==> src/rtl/fetch_redirect_arbiter_pkg.sv <==
// rtl/fetch_redirect_arbiter_pkg.sv - shared redirect-source and bubble-phase types
package fetch_redirect_arbiter_pkg;

    // Encoding is visible on the redirectSrc port: 0=none, 1=recovery, 2=rename, 3=interrupt.
    typedef enum logic [1:0] {
        SRC_NONE      = 2'd0,
        SRC_RECOVERY  = 2'd1,
        SRC_RENAME    = 2'd2,
        SRC_INTERRUPT = 2'd3
    } redirect_src_e;

    typedef enum logic {
        PHASE_FETCH = 1'b0,
        PHASE_WAIT  = 1'b1
    } phase_e;

endpackage

==> src/rtl/fetch_bubble_fsm.sv <==
// rtl/fetch_bubble_fsm.sv - post-mispredict fetch bubble FSM with WAIT_DELAY-deep phase pipeline
//
// Ports:
//   clk, rst            clock, asynchronous active-low reset
//   recoveryReq         recovery redirect; forces every stage back to FETCH
//   brMispred           per-lane mispredicted branch result
//   sendBubble          bubble request to the next-PC stage
module fetch_bubble_fsm
    import fetch_redirect_arbiter_pkg::*;
#(
    parameter int INT_ISSUE_WIDTH = 2,
    parameter int WAIT_DELAY      = 2
) (
    input  logic                       clk,
    input  logic                       rst,
    input  logic                       recoveryReq,
    input  logic [INT_ISSUE_WIDTH-1:0] brMispred,
    output logic                       sendBubble
);

    // stage_q[0] is the current phase; later stages are delayed copies of it.
    phase_e stage_q [WAIT_DELAY];
    phase_e phase_next;

    // WAIT is sticky until a recovery redirect arrives.
    always_comb begin
        phase_next = stage_q[0];
        if (recoveryReq) begin
            phase_next = PHASE_FETCH;
        end else if (|brMispred) begin
            phase_next = PHASE_WAIT;
        end
    end

    always_ff @(posedge clk or negedge rst) begin
        if (!rst) begin
            for (int i = 0; i < WAIT_DELAY; i++) stage_q[i] <= PHASE_FETCH;
        end else if (recoveryReq) begin
            for (int i = 0; i < WAIT_DELAY; i++) stage_q[i] <= PHASE_FETCH;
        end else begin
            stage_q[0] <= phase_next;
            for (int i = 1; i < WAIT_DELAY; i++) stage_q[i] <= stage_q[i-1];
        end
    end

    // Recovery drops the bubble in the same cycle so the redirected fetch is not gated.
    assign sendBubble = (stage_q[WAIT_DELAY-1] == PHASE_WAIT) && !recoveryReq;

endmodule

==> src/rtl/fetch_redirect_arbiter.sv <==
// rtl/fetch_redirect_arbiter.sv - prioritised, registered PC-redirect arbiter for the next-PC stage
//
// Optional feature macro: RSD_STOP_FETCH_ON_PRED_MISS_EN (bubble FSM; sendBubble tied 0 when undefined).
//
// Ports:
//   clk, rst                  clock, asynchronous active-low reset
//   recoveryReq/recoveryPC    recovery redirect (highest priority)
//   renameReq/renamePC        rename-stage mispredict redirect
//   intReq/intPC              interrupt pulse and vector (latched into a single-entry slot)
//   npStall                   next-PC stage stall (blocks only the interrupt)
//   brMispred                 per-lane mispredicted branch results
//   redirectValid/PC/Src      registered redirect to the next-PC stage
//   intAck                    one-cycle pulse when the interrupt is issued
//   intPending                interrupt latched and not yet issued
//   sendBubble                bubble injection request
module fetch_redirect_arbiter
    import fetch_redirect_arbiter_pkg::*;
#(
    parameter int PC_WIDTH        = 32,
    parameter int INT_ISSUE_WIDTH = 2,
    parameter int WAIT_DELAY      = 2
) (
    input  logic                       clk,
    input  logic                       rst,
    input  logic                       recoveryReq,
    input  logic [PC_WIDTH-1:0]        recoveryPC,
    input  logic                       renameReq,
    input  logic [PC_WIDTH-1:0]        renamePC,
    input  logic                       intReq,
    input  logic [PC_WIDTH-1:0]        intPC,
    input  logic                       npStall,
    input  logic [INT_ISSUE_WIDTH-1:0] brMispred,
    output logic                       redirectValid,
    output logic [PC_WIDTH-1:0]        redirectPC,
    output logic [1:0]                 redirectSrc,
    output logic                       intAck,
    output logic                       intPending,
    output logic                       sendBubble
);

    redirect_src_e       src_q;
    logic [PC_WIDTH-1:0] int_pc_q;
    logic                int_issue;

    // Flushes bypass npStall because the next-PC stage loads its PC from outside even while stalled.
    assign int_issue = intPending && !recoveryReq && !renameReq && !npStall;

    always_ff @(posedge clk or negedge rst) begin
        if (!rst) begin
            redirectValid <= 1'b0;
            redirectPC    <= '0;
            src_q         <= SRC_NONE;
            intAck        <= 1'b0;
            intPending    <= 1'b0;
            int_pc_q      <= '0;
        end else begin
            intAck <= int_issue;

            // A rename request colliding with recovery is dropped, never queued.
            if (recoveryReq) begin
                redirectValid <= 1'b1;
                redirectPC    <= recoveryPC;
                src_q         <= SRC_RECOVERY;
            end else if (renameReq) begin
                redirectValid <= 1'b1;
                redirectPC    <= renamePC;
                src_q         <= SRC_RENAME;
            end else if (int_issue) begin
                redirectValid <= 1'b1;
                redirectPC    <= int_pc_q;
                src_q         <= SRC_INTERRUPT;
            end else begin
                redirectValid <= 1'b0;
                src_q         <= SRC_NONE;
            end

            // A new request wins over the clear so an interrupt arriving while the old one issues is kept.
            if (intReq) begin
                intPending <= 1'b1;
                int_pc_q   <= intPC;
            end else if (int_issue) begin
                intPending <= 1'b0;
            end
        end
    end

    assign redirectSrc = src_q;

`ifdef RSD_STOP_FETCH_ON_PRED_MISS_EN
    fetch_bubble_fsm #(
        .INT_ISSUE_WIDTH (INT_ISSUE_WIDTH),
        .WAIT_DELAY      (WAIT_DELAY)
    ) u_bubble (
        .clk         (clk),
        .rst         (rst),
        .recoveryReq (recoveryReq),
        .brMispred   (brMispred),
        .sendBubble  (sendBubble)
    );
`else
    logic unused_br_mispred;
    assign unused_br_mispred = ^brMispred;
    assign sendBubble        = 1'b0;
`endif

endmodule

==> config.mk <==
export PLATFORM = ihp-sg13g2
export DESIGN_NAME = fetch_redirect_arbiter
export DESIGN_NICKNAME = d
export VERILOG_FILES = /design/src/rtl/fetch_redirect_arbiter_pkg.sv /design/src/rtl/fetch_bubble_fsm.sv /design/src/rtl/fetch_redirect_arbiter.sv
export SDC_FILE = /design/constraint.sdc
export NUM_CORES = 1
export LEC_CHECK = 0
export BUFFER_PORTS_ARGS = -buffer_cell sg13g2_buf_2
export CAP_MARGIN = 20
export CORE_MARGIN = 22
export CORE_UTILIZATION = 50
export CTS_CLUSTER_SIZE = 8
export DETAILED_ROUTE_END_ITERATION = 7
export GPL_TIMING_DRIVEN = 0
export PLACE_DENSITY = 0.89
export SLEW_MARGIN = 20
export SYNTH_ARGS = -nofsm -noshare
export SYNTH_HDL_FRONTEND = slang
export SYNTH_SLANG_ARGS = --single-unit
==> constraint.sdc <==
create_clock -name clk -period 0.86 [get_ports clk]
set_input_delay 0.086 -clock clk [delete_from_list [all_inputs] [get_ports clk]]
set_output_delay 0.086 -clock clk [all_outputs]
set_load 0.01 [all_outputs]
# ---- Word-level counts from Yosys, hierarchy flattened
# Index checks and enable logic that the tools add are counted.
dict set report totals {
  inputBits 104
  latchBits 0
  ff_bits 69
  ramBits 0
  wordCells 25
  output_inout_bits 38
  romBits 0
  mem_count 0
}
dict set report op_classes {
  div 0
  n_shift 0
  n_bitwise 0
  n_addsub 0
  n_eq_ne 0
  order_cmp 0
  n_reduce_logical 8
  n_mul 0
  n_mux 11
}
# operator n
set op_table {}
lappend op_table {{2-to-1 mux 32 bit} 3}
lappend op_table {{2-to-1 mux 2 bit} 3}
lappend op_table {{2-to-1 mux 1 bit} 5}
lappend op_table {{logical AND 1 bit} 3}
lappend op_table {{zero test 1 bit} 3}
lappend op_table {{nonzero test 3 bit} 1}
lappend op_table {{nonzero test 2 bit} 1}

# ---- Depth between registers and ports, before layout
# Gate-level depths: netlist of the first run.
dict set report depth {
  depth_word 7
  mapped_depth 5
  depth_no_buf 3
}

# ---- Worst setup path after synthesis of the first run
# OpenSTA, ideal clock, no wires.
dict set report synth_path {
  path_type {register to register}
  from {register intPending}
  to {register redirectPC[0]}
  setup_ns 0.122
  n_path_buf 1
  path_stages_with_launch 5
  period_less_slack_ns 0.814
  path_slack_ns 0.046
  arrival_time_ns 0.692
  path_cell_list {dfrbpq_1 > nand2b_1 > nand2_2 > buf_8 > mux2_1}
}
dict set report synth_via {
  elab_chain_len 4
}
# element line
set synth_lines {}
lappend synth_lines {{from (decl)} fetch_redirect_arbiter.sv:37} ;# output logic intPending,
lappend synth_lines {{from (signal assigned)} fetch_redirect_arbiter.sv:54} ;# intPending <= 1'b0;
lappend synth_lines {{from (signal assigned)} fetch_redirect_arbiter.sv:79} ;# intPending <= 1'b1;
lappend synth_lines {{from (signal assigned)} fetch_redirect_arbiter.sv:82} ;# intPending <= 1'b0;
lappend synth_lines {{logical AND 1 bit (3 in a row)} fetch_redirect_arbiter.sv:46} ;# assign int_issue = intPending && !recoveryReq && !renameReq && !npStall;
lappend synth_lines {{nonzero test 3 bit (no source line)} --}
lappend synth_lines {{to (signal assigned)} fetch_redirect_arbiter.sv:62} ;# redirectPC <= recoveryPC;
lappend synth_lines {{to (signal assigned)} fetch_redirect_arbiter.sv:66} ;# redirectPC <= renamePC;
lappend synth_lines {{to (signal assigned)} fetch_redirect_arbiter.sv:70} ;# redirectPC <= int_pc_q;
lappend synth_lines {{to (decl)} fetch_redirect_arbiter.sv:34} ;# output logic [PC_WIDTH-1:0] redirectPC,
# No other way between the ends.
# A chain may end at the register's enable or synchronous reset.

# ---- Worst setup path in the final report of the first run
dict set report layout_path {
  from {register intPending}
  to {register redirectPC[3]}
}
# Same word-level chain as after synthesis.

==> results of run 1 <==
layer usage:
metal / global-route usage [%] / part of all wire (%) / vias to the layer above
Metal1: - / - / 1314
Metal2: 22.6 / 58 / 1120
Metal3: 12.1 / 41 / 23
Metal4: 0.292 / 1.4 / 0
Metal5: 0 / 0 / -
timing repair:
action / 4_1_cts / 5_1_grt
setup endpoints to repair: 30 / 26
hold buffers: 34 / 0
resized for setup: 10 / 3
endpoints found under the hold margin: 34 / 0
pin swaps: 1 / 0
setup buffers: 3 / 6
stage by stage:
stage	total power, mW	setup TNS, ns	hold WS (ns)	area, um^2
3_3_place_gp	5.75	-20.52	0.228	7240
3_5_place_dp	5.82	-12.10	0.236	7420
4_1_cts	8.26	0	0.0271	8500
6_report	8.24	0	0.0331	8590
2_1_floorplan	5.33	0	0.139	6010
5_1_grt	8.51	-0.0608	0.0147	8590
critical path, stage by stage (launching register included):
cell,delay [ns]
dfrbpq_2,0.19
nand2b_1,0.08
nand2_2,0.11
buf_8,0.11
buf_16,0.07
mux2_1,0.15
final timing paths:
kind	slack (ns)	depth (start not counted)	end	from
worst max-delay path	0.03	5	redirectPC[3]	intPending
worst min-delay path	0.03	3	intPending	npStall
worst max register to register	0.03	5	redirectPC[3]	intPending
worst min register to register	0.31	1	int_pc_q[15]	int_pc_q[15]
max in group asynchronous	0.22	4	int_pc_q[5]	rst
min in group asynchronous	0.09	2	redirectPC[15]	rst
cell type report:
class,count,area share (%)
Multi-Input combinational cell,136,28.0
Sequential cell,69,39.4
Clock buffer,17,4.56
Clock inverter,11,0.697
Timing Repair Buffer,202,24.8
Buffer,15,2.41
Tie cell,1,0.0845
Inverter,2,0.148
synth_stat cells:
cell        n
nor2_2      1
dfrbpq_1   69
a21o_1      1
nand2b_1    2
buf_1       2
nand2_2     1
buf_2       6
tielo       1
buf_8       4
nor2b_1     1
mux2_1    128
a21oi_1     1
inv_2       1
inv_1       1
o21ai_1     1
buf_4       3
kinds of logic (layout without fill, tap and decap cells):
logic type	after synthesis	count (layout)	share of synthesized area (%)
other cells	1	1	0.121
simple gates	5	5	0.815
compound gates	3	3	0.513
mux	128	128	38.6
flops	69	69	56.3
buf+inv	17	247	3.65
sequential cells by signal, summed over array words and instances, names as in the netlist:
name,cells
intAck,1
intPending,1
int_pc_q,32
redirectPC,32
redirectSrc,2
redirectValid,1
report_power, final:
group          switching [mW]  internal (mW)  total, mW
sequential              0.118           4.66       4.78
combinational           0.398          0.736       1.13
clock                   0.894           1.44       2.33
==> reports/qor.yml, run 1 <==
cts_tree: "done"
placed_cells: 383
final_cell_mix: "buf_2, mux2_1, dfrbpq_1, dlygate4sd3_1, buf_1"
worstSetupPathType: "flop to flop"
fin_util_pct: 74.2
finalCriticalPeriod_ns: 0.829
place.gp.congestion: 0.549
yosysUniqueCellTypes: 16
fin_ws_ns: 0.0313
die_x_um: 154
area.growth.synth_to_final_pct: 43.0
num_tap_cells: 0
syn_area_um2: 6010
cp-end-kind: "flop"
start_util_pct: 51.9
clock_path_buffers: 2
rsz0062_at_grt: "true"
p_leak_nw: 269
layout-drive-gt1-share_pct: 38.4
ir_drop_uv: 27100
wl_mm: 14.5
min_path_type: "input pin to flop"
nets: 548
vias: 2457
worst_pin_slew_ns: 0.280
viasPerCell: 5.42
post-route-period-util_pct: 96.4
grt_pass1_wl_mm: 21.4
drc: 0
failed_checks: "max-fanout violations"
clkSinkCount: 69
grt_pass1_vias: 2792
drt_iter0_drc: 106
arrival_ns: 1.04
clock.fmax_mhz: 1210
multi_input_area_um2: 2400
die_area_um2: 23600
gr-total-overflow: 0
wl_per_cell_um: 32.0
critPathLaunchType: "flop"
row_count: 28
mostFrequentLayoutCell: "buf_2"
status: "finished, violations left"
powerDensity_nw_per_um2: 959
syn_nets: 327
seq_area_frac_synth_pct: 56.3
cts_buffers: 17
metal2_length_mm: 8.39
clk_root_buffer_cell: "buf_4"
dr_wl_metal4_um: 207
ios: 142
yosys.area.top_type: "dfrbpq_1"
ys_seq_elements: 69
synth_area_leaders: "dfrbpq_1, mux2_1, buf_8"
final_cells: 453
antenna_found_initial: 0
grt_max_degree: 17
dp_worst_setup_slack_ns: -0.326
slew_viol_final: 0
htree_levels: 4
path_clk_slew_ns: 0.03
maxSlewHeadroom_pct: 88.9
required_ns: 1.07
syn_avg_cell_area_um2: 26.9
setup_violations: 0
fillers: 482
io_buffer_count: 136
synth_warnings: 1
synthCells: 223
seq_area_um2: 3380
postRouteAntennaNets: 0
dr_wl_metal3_mm: 5.90
maxCapViolations: 0
coreArea_um2: 11600
clk_latency_ns: 0.33
drt_pass1_iterations: 4
n_antenna_cell: 0
hold_viol: 0
track_usage_pct: 8.42
drv_fanout: 1
skew_ns: 0.00473
synth.top_cell.area_share_pct: 56.3
crit_fanout: 8
die_height_um: 154
hpwl_mm: 11.2
(Power assumes the default switching activity.)
==> inputs of run 2 (changes only) <==
Clock period 0.86 ns to 0.85 ns, I/O delays scaled along.
==> run 2 against run 1 <==
Compared with the run above:
- the run still ends with max-fanout violations unresolved
- critical path type unchanged
- combinational power hardly changed
- worst hold slack better by 0.00065 ns
- sequential power is 1% higher
- routed wire length is 0.79% higher
- utilization is 0.39 points higher
- cell count is 0.22% higher
- via count is 0.49% higher
- design area is 0.53% higher
- largest power group unchanged
- first-iteration DRC count is 6.6% lower
- fmax hardly changed
- critical path depth stayed put
- setup slack worse by 0.011 ns
==> reports/qor.yml, run 2 (synthesized netlist as in run 1, its figures left out) <==
status: "finished, violations left"
failed_checks: "max-fanout violations"
n_antenna_cell: 0
io_buffer_count: 136
maxCapViolations: 0
final_cell_mix: "buf_2, mux2_1, dfrbpq_1, dlygate4sd3_1, buf_1"
ir_drop_uv: 27400
critPathLaunchType: "flop"
row_count: 28
antenna_found_initial: 0
area.growth.synth_to_final_pct: 43.8
cts_buffers: 17
drv_fanout: 1
required_ns: 1.06
drt_iter0_drc: 99
start_util_pct: 51.9
grt_max_degree: 17
grt_pass1_wl_mm: 21.4
crit_fanout: 8
track_usage_pct: 8.42
fin_area_um2: 8640
num_tap_cells: 0
finalCriticalPeriod_ns: 0.829
rsz0062_at_grt: "true"
hold_viol: 0
worstSetupPathType: "flop to flop"
arrival_ns: 1.04
drc: 0
nets: 549
holdWs_ns: 0.0338
cp-end-kind: "flop"
ios: 142
clk_latency_ns: 0.33
fillers: 478
skew_ns: 0.00438
fin_ws_ns: 0.0207
wl_mm: 14.6
clock_path_buffers: 2
maxSlewHeadroom_pct: 88.9
metal2_length_mm: 8.44
powerDensity_nw_per_um2: 967
clock.fmax_mhz: 1210
clk_root_buffer_cell: "buf_4"
dr_wl_metal4_um: 247
drt_pass1_iterations: 4
path_clk_slew_ns: 0.03
slew_viol_final: 0
post_dp_cell_area_um2: 7420
wl_per_cell_um: 32.2
viasPerCell: 5.44
maxUsedRoutingLayer: "Metal4"
p_leak_nw: 267
coreArea_um2: 11600
die_x_um: 154
clkSinkCount: 69
layout-drive-gt1-share_pct: 38.5
post-route-period-util_pct: 97.6
hpwl_mm: 11.2
vias: 2469
grt_pass1_vias: 2792
min_path_type: "input pin to flop"
die_area_um2: 23600
die_height_um: 154
htree_levels: 4
dr_wl_metal3_mm: 5.92
cts_tree: "done"
dp_worst_setup_slack_ns: -0.336
setup_violations: 0
postRouteAntennaNets: 0
mostFrequentLayoutCell: "buf_2"
fin_tns_setup_ns: 0
worst_pin_slew_ns: 0.280
gr-total-overflow: 0
place.gp.congestion: 0.549
-- run 2: cell count changes in the layout (fill, tap and decap cells not counted), sizes merged --
cell / before / now
buf: 200 / 201
-- run 2: timing repair --
action / in CTS / in global routing
hold buffers: 34 / 0
setup endpoints to repair: 30 / 28
endpoints found under the hold margin: 34 / 0
gates resized for setup: 10 / 6
pin swaps: 1 / 0
setup buffers: 3 / 6
-- run 2: worst max-delay path, cell delays in order, from the launching register on --
cell	delay (ns)
dfrbpq_2	0.19
nand2b_1	0.08
nand2_2	0.11
buf_8	0.11
buf_16	0.07
mux2_1	0.16
-- run 2: layer usage --
| layer | global-route usage (%) | up-vias |
|---|---|---|
| Metal5 | 0 | - |
| Metal4 | 0.292 | 0 |
| Metal3 | 12.1 | 27 |
| Metal2 | 22.6 | 1124 |
| Metal1 | - | 1318 |
-- run 2: worst paths after layout --
kind	to	cells past startpoint	startpoint	slack [ns]
min	intPending	3	npStall	0.03
max	redirectPC[26]	5	intPending	0.02
min in group asynchronous	redirectPC[15]	2	rst	0.09
min reg2reg	int_pc_q[15]	1	int_pc_q[15]	0.31
max in group asynchronous	int_pc_q[5]	4	rst	0.21
max reg2reg	redirectPC[26]	5	intPending	0.02
-- run 2: layout make-up --
type / count / area, um^2 / area share (%)
Clock buffer: 17 / 392 / 4.54
Buffer: 15 / 207 / 2.39
Multi-Input combinational cell: 136 / 2400 / 27.8
Sequential cell: 69 / 3380 / 39.2
Clock inverter: 11 / 59.9 / 0.693
Timing Repair Buffer: 203 / 2180 / 25.2
Inverter: 2 / 12.7 / 0.147
Tie cell: 1 / 7.26 / 0.0840
-- run 2: stage by stage --
stage | std cells | util [%] | power [mW]
2_1_floorplan | 223 | - | 5.40
3_5_place_dp | 383 | 64.0 | 5.88
4_1_cts | 448 | 73.4 | 8.36
6_report | 454 | 74.6 | 8.35
3_3_place_gp | 359 | 62.5 | 5.82
5_1_grt | 454 | 74.6 | 8.62
-- run 2: power breakdown --
group | internal (mW) | switching, mW
registers | 4.71 | 0.120
logic | 0.753 | 0.406
clock network | 1.45 | 0.903
==> inputs of run 3 (changes only) <==
Settings changed: ABC_AREA set to 1, CORE_UTILIZATION 50 to 51, HOLD_SLACK_MARGIN set to 0.08.
==> run 3 against run 2 <==
Compared with the run above:
- the run ends with max-fanout violations, negative setup slack unresolved
- utilization increased by 12 points
- global-route usage grew 3.6 points
- worst hold slack better by 0.071 ns
- routed wire length grew 50%
- critical path depth is 2 higher
- synthesized cell count rose by 79%
- non-clock buffer count grew 96
- combinational power is 33% higher
==> reports/qor.yml, run 3 <==
cp-end-kind: "flop"
syn_nets: 504
synth.top_cell.area_share_pct: 51.4
grt_pass1_wl_mm: 32.0
worst_pin_slew_ns: 0.275
finalCriticalPeriod_ns: 0.953
worstSetupPathType: "flop to flop"
final_cell_mix: "buf_2, nand2_1, dlygate4sd3_1, dfrbpq_1, buf_1"
clkSinkCount: 69
post_dp_cell_area_um2: 8080
track_usage_pct: 12.0
netlist_top_cells_count: "nand2_1, dfrbpq_1"
cts_tree: "done"
crit_chain: "nand2_2 > nand2_2 > buf_8 > buf_16 > nand2_1 > nor2_2 > nor2b_2"
crit_path_frequent_cell: "nand2_2"
drc: 0
vias: 4200
clock_path_buffers: 2
worstHoldPathCells: 4
hp-start: "intReq"
clk_latency_ns: 0.33
grt_pass1_vias: 4105
viasPerCell: 5.90
drv_fanout: 1
yosysUniqueCellTypes: 19
r2r_cells: 7
num_tap_cells: 0
arrival_ns: 1.17
critPathLaunchType: "flop"
wl_mm: 22.0
power_mw: 8.77
drt_pass1_iterations: 4
synthCells: 400
syn_avg_cell_area_um2: 16.4
drt_iter0_drc: 297
rsz0062_at_grt: "true"
postRouteAntennaNets: 0
maxCapViolations: 0
fin_area_um2: 10700
yosys.area.top_type: "dfrbpq_1"
antenna_found_initial: 0
final_cells: 712
clock.fmax_mhz: 1050
slew_viol_final: 0
path_buf_inv: 2
holdWs_ns: 0.105
grt_max_degree: 17
synth_warnings: 1
place.gp.congestion: 0.563
row_count: 29
synth_flop_cell: "dfrbpq_1"
fin_tns_setup_ns: -0.873
p_leak_nw: 235
n_antenna_cell: 0
io_buffer_count: 135
dp_worst_setup_slack_ns: -0.462
syn_area_um2: 6580
failed_checks: "max-fanout violations, negative setup slack"
die_area_um2: 24800
synth_area_leaders: "dfrbpq_1, nand2_1, mux2_1"
area.growth.synth_to_final_pct: 62.9
ys_seq_elements: 69
seq_area_frac_synth_pct: 51.4
ios: 142
post-route-period-util_pct: 112
clk_root_buffer_cell: "buf_4"
worst_path_largest_cell_delay_ns: 0.20
crit_fanout: 8
layout-drive-gt1-share_pct: 35.0
crit_path_top_delay_cell: "dfrbpq_2"
hold_viol: 0
skew_ns: 0.00434
nets: 807
worstReg2RegStart: "intPending"
mostFrequentLayoutCell: "buf_2"
coreArea_um2: 12400
htree_levels: 4
status: "finished, violations left"
required_ns: 1.06
reg2reg_slack_ns: -0.10
maxSlewHeadroom_pct: 89.0
r2r_end: "redirectPC[26]"
hpwl_mm: 14.1
die_height_um: 158
start_util_pct: 53.0
ir_drop_uv: 12100
min_to: "intPending"
cts_buffers: 17
crit_family: "simple AND/OR/NAND/NOR gates"
fin_util_pct: 86.3
powerDensity_nw_per_um2: 818
gr-total-overflow: 0
path_clk_slew_ns: 0.03
die_x_um: 158
wl_per_cell_um: 30.9
yosysMostFrequentCell: "nand2_1"
placed_cells: 573
setup_violations: 32
fin_ws_ns: -0.103
min_path_type: "input pin to flop"
[run 3: area by class of cell]
cell class,count,area (um^2)
multi-input cells,295,3010
fillers,379,1700
clock buffers,17,392
repair buffers,287,3470
inverters,5,29.0
tie cells,1,7.26
clock inverters,11,59.9
plain buffers,27,368
flip-flops and latches,69,3380
[run 3: routing by layer]
metal | GRT usage, % | vias up | routed length [um]
Metal5 | 0 | - | 6
Metal1 | - | 1957 | -
Metal2 | 33.1 | 1999 | 11800
Metal3 | 16.7 | 242 | 8710
Metal4 | 0.414 | 2 | 1510
[run 3: worst register-to-register path, stage by stage (launching register included)]
cell      delay [ns]
dfrbpq_2        0.20
nand2_2         0.12
nand2_2         0.12
buf_8           0.11
buf_16          0.07
nand2_1         0.08
nor2_2          0.09
nor2b_2         0.04
[run 3: power breakdown]
group,total [mW],switching (mW),internal (mW)
logic,1.54,0.643,0.902
registers,4.82,0.120,4.70
clock network,2.40,0.947,1.45
[run 3: timing repair]
item / 4_1_cts / 5_1_grt
setup buffers: 7 / 6
setup endpoints to repair: 53 / 42
hold endpoints to repair: 65 / 1
hold buffers: 99 / 3
pin swaps: 20 / 23
gates resized for setup: 76 / 24
[run 3: cells by family after synthesis]
group | synth area share (%)
muxes | 8.83
DFF | 51.4
AOI/OAI and AO/OA | 0.414
buffers and inverters | 5.98
and+or+nand+nor | 33.3
other | 0.110
[run 3: how the worst max path moves through the flow]
stage	start	end	slack (ns)	cells past startpoint
after floorplan	intPending	redirectPC[10]	0.06	5
after global placement	rst	redirectPC[2]	-0.33	1
after detailed placement	intPending	redirectPC[25]	-0.46	9
after CTS	intPending	redirectPC[28]	-0.03	8
after global routing	intPending	redirectPC[26]	-0.16	7
final	intPending	redirectPC[26]	-0.10	7
